### src/rtl/updown_counter_param.sv
// Parameterised up/down counter with variable step, wrap or saturate at the
// limits, a one-cycle carry pulse on every limit crossing, and sticky ovf/unf flags.
module updown_counter_param #(
  parameter int               WIDTH    = 8,
  parameter logic [WIDTH-1:0] MAX_VAL  = {WIDTH{1'b1}},
  parameter bit               SATURATE = 1'b0
) (
  input  logic             clk,
  input  logic             reset,
  input  logic             enable,
  input  logic             up_down,
  input  logic             preload,
  input  logic [WIDTH-1:0] data,
  input  logic [WIDTH-1:0] step,
  input  logic             clear,
  input  logic             flag_clr,
  input  logic [WIDTH-1:0] cmp_val,
  output logic [WIDTH-1:0] count,
  output logic             carry,
  output logic             ovf,
  output logic             unf,
  output logic             match
);

  // One extra bit of headroom so count + step never truncates before the compare.
  localparam logic [WIDTH:0] MAX_W   = {1'b0, MAX_VAL};
  localparam logic [WIDTH:0] MODULUS = MAX_W + {{WIDTH{1'b0}}, 1'b1};

  logic [WIDTH:0]   count_w;
  logic [WIDTH:0]   step_w;
  logic [WIDTH:0]   eff_step;
  logic [WIDTH:0]   up_sum;
  logic             up_cross;
  logic             dn_cross;
  logic [WIDTH-1:0] step_next;
  logic [WIDTH-1:0] load_val;

  assign count_w  = {1'b0, count};
  assign step_w   = {1'b0, step};
  assign eff_step = (step_w > MAX_W) ? MAX_W : step_w;
  assign up_sum   = count_w + eff_step;
  assign up_cross = up_sum > MAX_W;
  assign dn_cross = eff_step > count_w;
  assign load_val = ({1'b0, data} > MAX_W) ? MAX_VAL : data;

  // NOTE: every output of a combinational block gets a default first, so no path leaves it unassigned and no latch is inferred.
  always_comb begin
    step_next = count;
    if (up_down) begin
      if (!up_cross)     step_next = WIDTH'(up_sum);
      else if (SATURATE) step_next = MAX_VAL;
      else               step_next = WIDTH'(up_sum - MODULUS);
    end else begin
      if (!dn_cross)     step_next = WIDTH'(count_w - eff_step);
      else if (SATURATE) step_next = '0;
      else               step_next = WIDTH'(count_w + MODULUS - eff_step);
    end
  end

  // NOTE: state registers use non-blocking assignments; a later assignment in the same block wins, which is how a crossing's flag set overrides flag_clr.
  always_ff @(posedge clk) begin
    if (reset) begin
      count <= '0;
      carry <= 1'b0;
      ovf   <= 1'b0;
      unf   <= 1'b0;
    end else begin
      carry <= 1'b0;
      if (flag_clr) begin
        ovf <= 1'b0;
        unf <= 1'b0;
      end
      if (clear) begin
        count <= '0;
      end else if (preload) begin
        count <= load_val;
      end else if (enable && (step != '0)) begin
        count <= step_next;
        if (up_down && up_cross) begin
          carry <= 1'b1;
          ovf   <= 1'b1;
        end else if (!up_down && dn_cross) begin
          carry <= 1'b1;
          unf   <= 1'b1;
        end
      end
    end
  end

  assign match = (count == cmp_val);

endmodule

### config.mk
export PLATFORM = asap7
export DESIGN_NAME = updown_counter_param
export DESIGN_NICKNAME = d
export VERILOG_FILES = /design/src/rtl/updown_counter_param.sv
export SDC_FILE = /design/constraint.sdc
export NUM_CORES = 1
export LEC_CHECK = 0
export ABC_CLOCK_PERIOD_IN_PS = 300
export BUFFER_PORTS_ARGS = -buffer_cell BUFx4_ASAP7_75t_R
export CAP_MARGIN = 20
export CORE_AREA = 1 1 9.4 9.6
export CORNER = BC
export CTS_CLUSTER_DIAMETER = 15
export DETAILED_ROUTE_END_ITERATION = 8
export DIE_AREA = 0 0 10.4 10.6
export SKIP_CTS_REPAIR_TIMING = 1
export SLEW_MARGIN = 20
export SYNTH_ARGS = -nofsm -noshare
export SYNTH_HDL_FRONTEND = slang
export SYNTH_SLANG_ARGS = --single-unit
### constraint.sdc
# times in ps, capacitances in fF
create_clock -name clk -period 300 [get_ports clk]
set_input_delay 90 -clock clk [delete_from_list [all_inputs] [get_ports clk]]
set_output_delay 90 -clock clk [all_outputs]
set_load 1 [all_outputs]
---- Yosys cells after proc, flatten, opt, wreduce, memory -nomap -nowiden ----
Index checks and enable logic that the tools add are counted.
storage, ports and cells
  register bits ........................... 11
  bits in read-only memories .............. 0
  word-level logic and storage cells ...... 41
  latch bits .............................. 0
  input port bits ......................... 31
  memories ................................ 0
  RAM bits ................................ 0
operators by class
  shift operators ......................... 0
  equality and inequality tests ........... 1
  order comparisons ....................... 3
  divide/modulo/power cells ............... 0
  mux-type cells .......................... 19
  $add $sub $neg .......................... 5
  reduce and logical (&&, ||, !) cells .... 8
  multipliers ............................. 0
  bitwise gates (word level) .............. 1
operators by type and width
  cell                   number
  $mux W8                6
  $sub A8 B8 Y8          2
  $mux W1                13
  $add A8 B8 Y9          1
  $gt A9 B8 Y1 const B   1
  $add A8 B1 Y8 const B  1
  $eq A8 B8 Y1           1
  $gt A8 B8 Y1           1
  $gt A8 B8 Y1 const B   1
  $reduce_bool A8 Y1     1
  $sub A8 B1 Y8 const B  1
  $reduce_or A4 Y1       1
  $logic_and A1 B1 Y1    3
  $reduce_bool A2 Y1     1
  $reduce_or A2 Y1       1
  $logic_not A1 Y1       1
  $not A1 Y1             1

---- Logic depth before layout (Yosys ltp) ----
  depth after elaboration ................. 9
  mapped depth ............................ 12
  gate-level depth less buffers ........... 12

---- Worst setup path after synthesis ----
Ideal clock, no wire load.
  kind .................................... in2reg
  from .................................... input step[0]
  to ...................................... register count[5]
  buffers on the path ..................... 0
  arrival ................................. 273.2 ps
  setup slack ............................. 11.7 ps
  setup time .............................. 15.0 ps
  required time ........................... 285.0 ps
  stages on the path ...................... 11
  path through ............................ AND2x2 > FAx1 > INVx1 > FAx1 > INVx1 > MAJx2 > OA211x2 > AO21x1 > XNOR2x2 > AO21x1 > AND2x2
between the ends
  word-level cells in the longest chain between the ends .. 8
  elaborated cells on any way between the ends .. 16
  classes of those cells .................. add/sub (4); order compare (3); mux (6); reduce/logical (3)
RTL lines
  item                                                  RTL line  RTL
  from (decl)                                           14        input logic [WIDTH-1:0] step,
  $gt A8 B8 Y1                                          40        assign eff_step = (step_w > MAX_W) ? MAX_W : step_w;
  $mux W8                                               40
  $add A8 B8 Y9                                         41        assign up_sum = count_w + eff_step;
  $sub A8 B1 Y8 / $gt A9 B8 Y1 (equally long branches)  52, 42
  $mux W8                                               50        if (!up_cross) step_next = WIDTH'(up_sum);
  $mux W8                                               49        if (up_down) begin
  $mux W8                                               77        end else if (enable && (step != '0)) begin
  $mux W8                                               75        end else if (preload) begin
  to (signal assigned)                                  76        count <= load_val;
  to (signal assigned)                                  78        count <= step_next;
  to (decl)                                             18        output logic [WIDTH-1:0] count,
Several ways; a longest one is shown, not always the timed one. The select of a mux whose other input is x is not followed.
A chain may end at the register's enable or synchronous reset.

---- Worst setup path in the final report ----
  from .................................... input cmp_val[5]
  to ...................................... output match
between the ends
  word-level cells in the longest chain between the ends .. 1
RTL lines
  item          RTL line  RTL
  from (decl)   17        input logic [WIDTH-1:0] cmp_val,
  $eq A8 B8 Y1  90        assign match = (count == cmp_val);
  to (decl)     22        output logic match
No other way between the ends.

==> key figures <==
Global route
  • GRT Total Usage: 5.36%
  • Grt ovf: 0
  • Largest net degree at the start of global routing: 13
  • First-pass GRT wire length: 754 um
  • Vias in the first global route: 1564

Detailed routing
  • Initial DRT Pass Iterations: 2
  • DRC errors left: 0
  • DR iter-0 viols: 20
  • WL M2: 202 um
  • Via count: 1716
  • Wire length on M3: 219 um
  • WL M4: 40 um
  • Post-route ant nets: 0
  • Vias per inst: 6.19
  • WL final: 479 um
  • Mean routed wirelength per cell: 1.73 um

STA
  • Fin. Hold Viols: 0
  • Final cycle utilization of the critical path: 91.0%
  • Max-slew headroom: 80.9%
  • Pins Over Slew Limit: 0
  • Minimum clock period: 273 ps
  • Setup TNS: 0 ps
  • Fmax: 3660 MHz
  • RSZ-0062 raised after global routing: no
  • Final setup viols: 0
  • Slew @ Worst Pin: 61.2 ps
  • Clock Skew: 1.43 ps

Power
  • Overall Power: 0.000197 W
  • Pwr dens: 7460 nW/um^2
  • Peak supply drop: 1.14 mV
  • Leak: 17.9 nW

Min path
  • Hold Path Cell Cnt: 2
  • HP Start: unf
  • Worst hold path type: reg2reg
  • Hold worst-path end: unf

Setup path
  • R2r worst-path depth: 12
  • Reg2reg start: count[0]
  • Data arrival time of the critical path: 183 ps
  • Crit end category: output pin
  • CP Class: in2out
  • Worst R2R Setup Slack: 53 ps
  • R2R Path End: count[5]
  • Worst Path Max Fanout: 1
  • Startpoint Class: input port
  • WP data required: 210 ps

Finish
  • Fin nets: 250
  • Commonest non-fill, non-tap cell in the layout: BUFx4
  • ANT cells: 0
  • Most frequent cells in the layout: BUFx4, INVx1, AND2x2
  • Share of layout cells above drive strength 1: 60.0%
  • Area grow syn2layout: 30.2%
  • # fillers: 368

Place
  • Number of I/O port buffers: 42
  • Gp weighted congestion: 0.537
  • DPL Wire Length: 400 um

Clocking
  • CTS H-Tree Depth: 1
  • CTS Buffer Depth: 2
  • Clock sinks: 11
  • CTS tree: done
  • Num CTS Buffers: 3
  • Worst skew pair latency: 30 ps
  • Root buf cell: BUFx2
  • Clock-pin transition on the worst setup and hold timing paths: 16 ps

Floorplanning
  • Starting Density: 29.0%
  • Die Wd: 10.4 um
  • Core area: 70.1 um^2
  • Io pins: 43
  • Die extent in y: 10.6 um
  • DIE AREA: 110 um^2
  • Cell row count: 31

Yosys
  • Synth area leaders: DFFHQNx1, XOR2x2, AND2x2
  • Sequential share of the synthesized area: 15.8%
  • Synth Area per Inst: 0.119 um^2
  • Synth Cell Area: 20.3 um^2
  • Cell taking the most area after synthesis: DFFHQNx1
  • Flops & latches, synth: 11
  • Synth top area share: 15.8%
  • Synth warn: 1
  • Syn nets: 205
  • Library cells used by synthesis: 30
  • Synth Instances: 171

Job
  • Max cap viols: 0

Outcome
  • Status: complete, no violations
-- cell type report --
cell class | instances | area [um^2] | area share (%)
inverter | 22 | 0.962 | 3.64
tap | 62 | 1.81 | 6.84
multi-input combinational | 128 | 15.2 | 57.4
timing repair buffer | 50 | 4.99 | 18.9
sequential | 11 | 3.21 | 12.1
clock buffer | 4 | 0.292 | 1.10
-- cells in the mapped netlist, drive strengths merged --
cell type / number
AND2: 17
AND3: 5
AND4: 3
AO21: 6
AO22: 6
AO221: 2
AOI211: 3
AOI221: 2
BUF: 10
DFFHQN: 11
FA: 3
INV: 22
MAJ: 11
NAND2: 7
NOR2: 5
OA21: 12
OA211: 9
OA22: 1
OA222: 1
OA31: 1
OAI21: 3
OAI22: 2
OR2: 6
OR3: 2
OR4: 3
OR5: 1
XNOR2: 6
XOR2: 11
-- state kept, by name (all words and copies together), names as in the netlist --
signal / cells
ovf: 1
count: 8
unf: 1
carry: 1
-- logic make-up after synthesis --
group	Yosys count	share of synthesized area, %
flops	11	15.8
fa+ha+maj	14	10.1
compound gates	48	29.5
buf+inv	32	9.48
xor+xnor	17	13.4
simple gates	49	21.7
-- through the flow --
step                      area (um^2)  worst slack, ps  std cells  hold WS [ps]  util (%)
final                            26.4             27.1        277          51.7      37.7
after CTS                        26.4             26.7        277          52.0      37.7
after global routing             26.4             22.4        277          54.0      37.7
after detailed placement         26.1            -9.31        273          51.6      37.3
after floorplan                  20.3             11.7        171          49.9         -
after global placement           26.1            -9.04        273          51.6      37.3
-- worst max-delay path: stages --
cell and delay, ps:
BUFx4 16, XOR2x2 23, AND4x1 22, AND2x2 15, BUFx4 17
-- worst max-delay path by stage --
| stage | start | depth (start not counted) | to |
|---|---|---|---|
| final | cmp_val[5] | 5 | match |
| after global routing | step[0] | 12 | count[5] |
| after CTS | cmp_val[5] | 5 | match |
| after detailed placement | step[0] | 12 | count[5] |
| after global placement | step[0] | 12 | count[5] |
| after floorplan | step[0] | 11 | count[5] |
-- where the power goes --
part           total (W)  leakage, nW  internal, W  switching (W)
clock          0.0000371        0.174    0.0000177      0.0000194
combinational  0.0000987         15.9    0.0000594      0.0000393
sequential     0.0000614         1.80    0.0000581     0.00000338
total           0.000197         17.9     0.000135      0.0000621
-- layer usage --
metal,vias to the layer above,part of all wire (%),global-route usage [%]
M3,88,46,10.1
M2,930,42,12.7
M7,-,0,0
M1,676,-,-
M5,0,3.5,1.69
M6,0,0,0
M4,22,8.4,1.60
(Power assumes the default switching activity.)
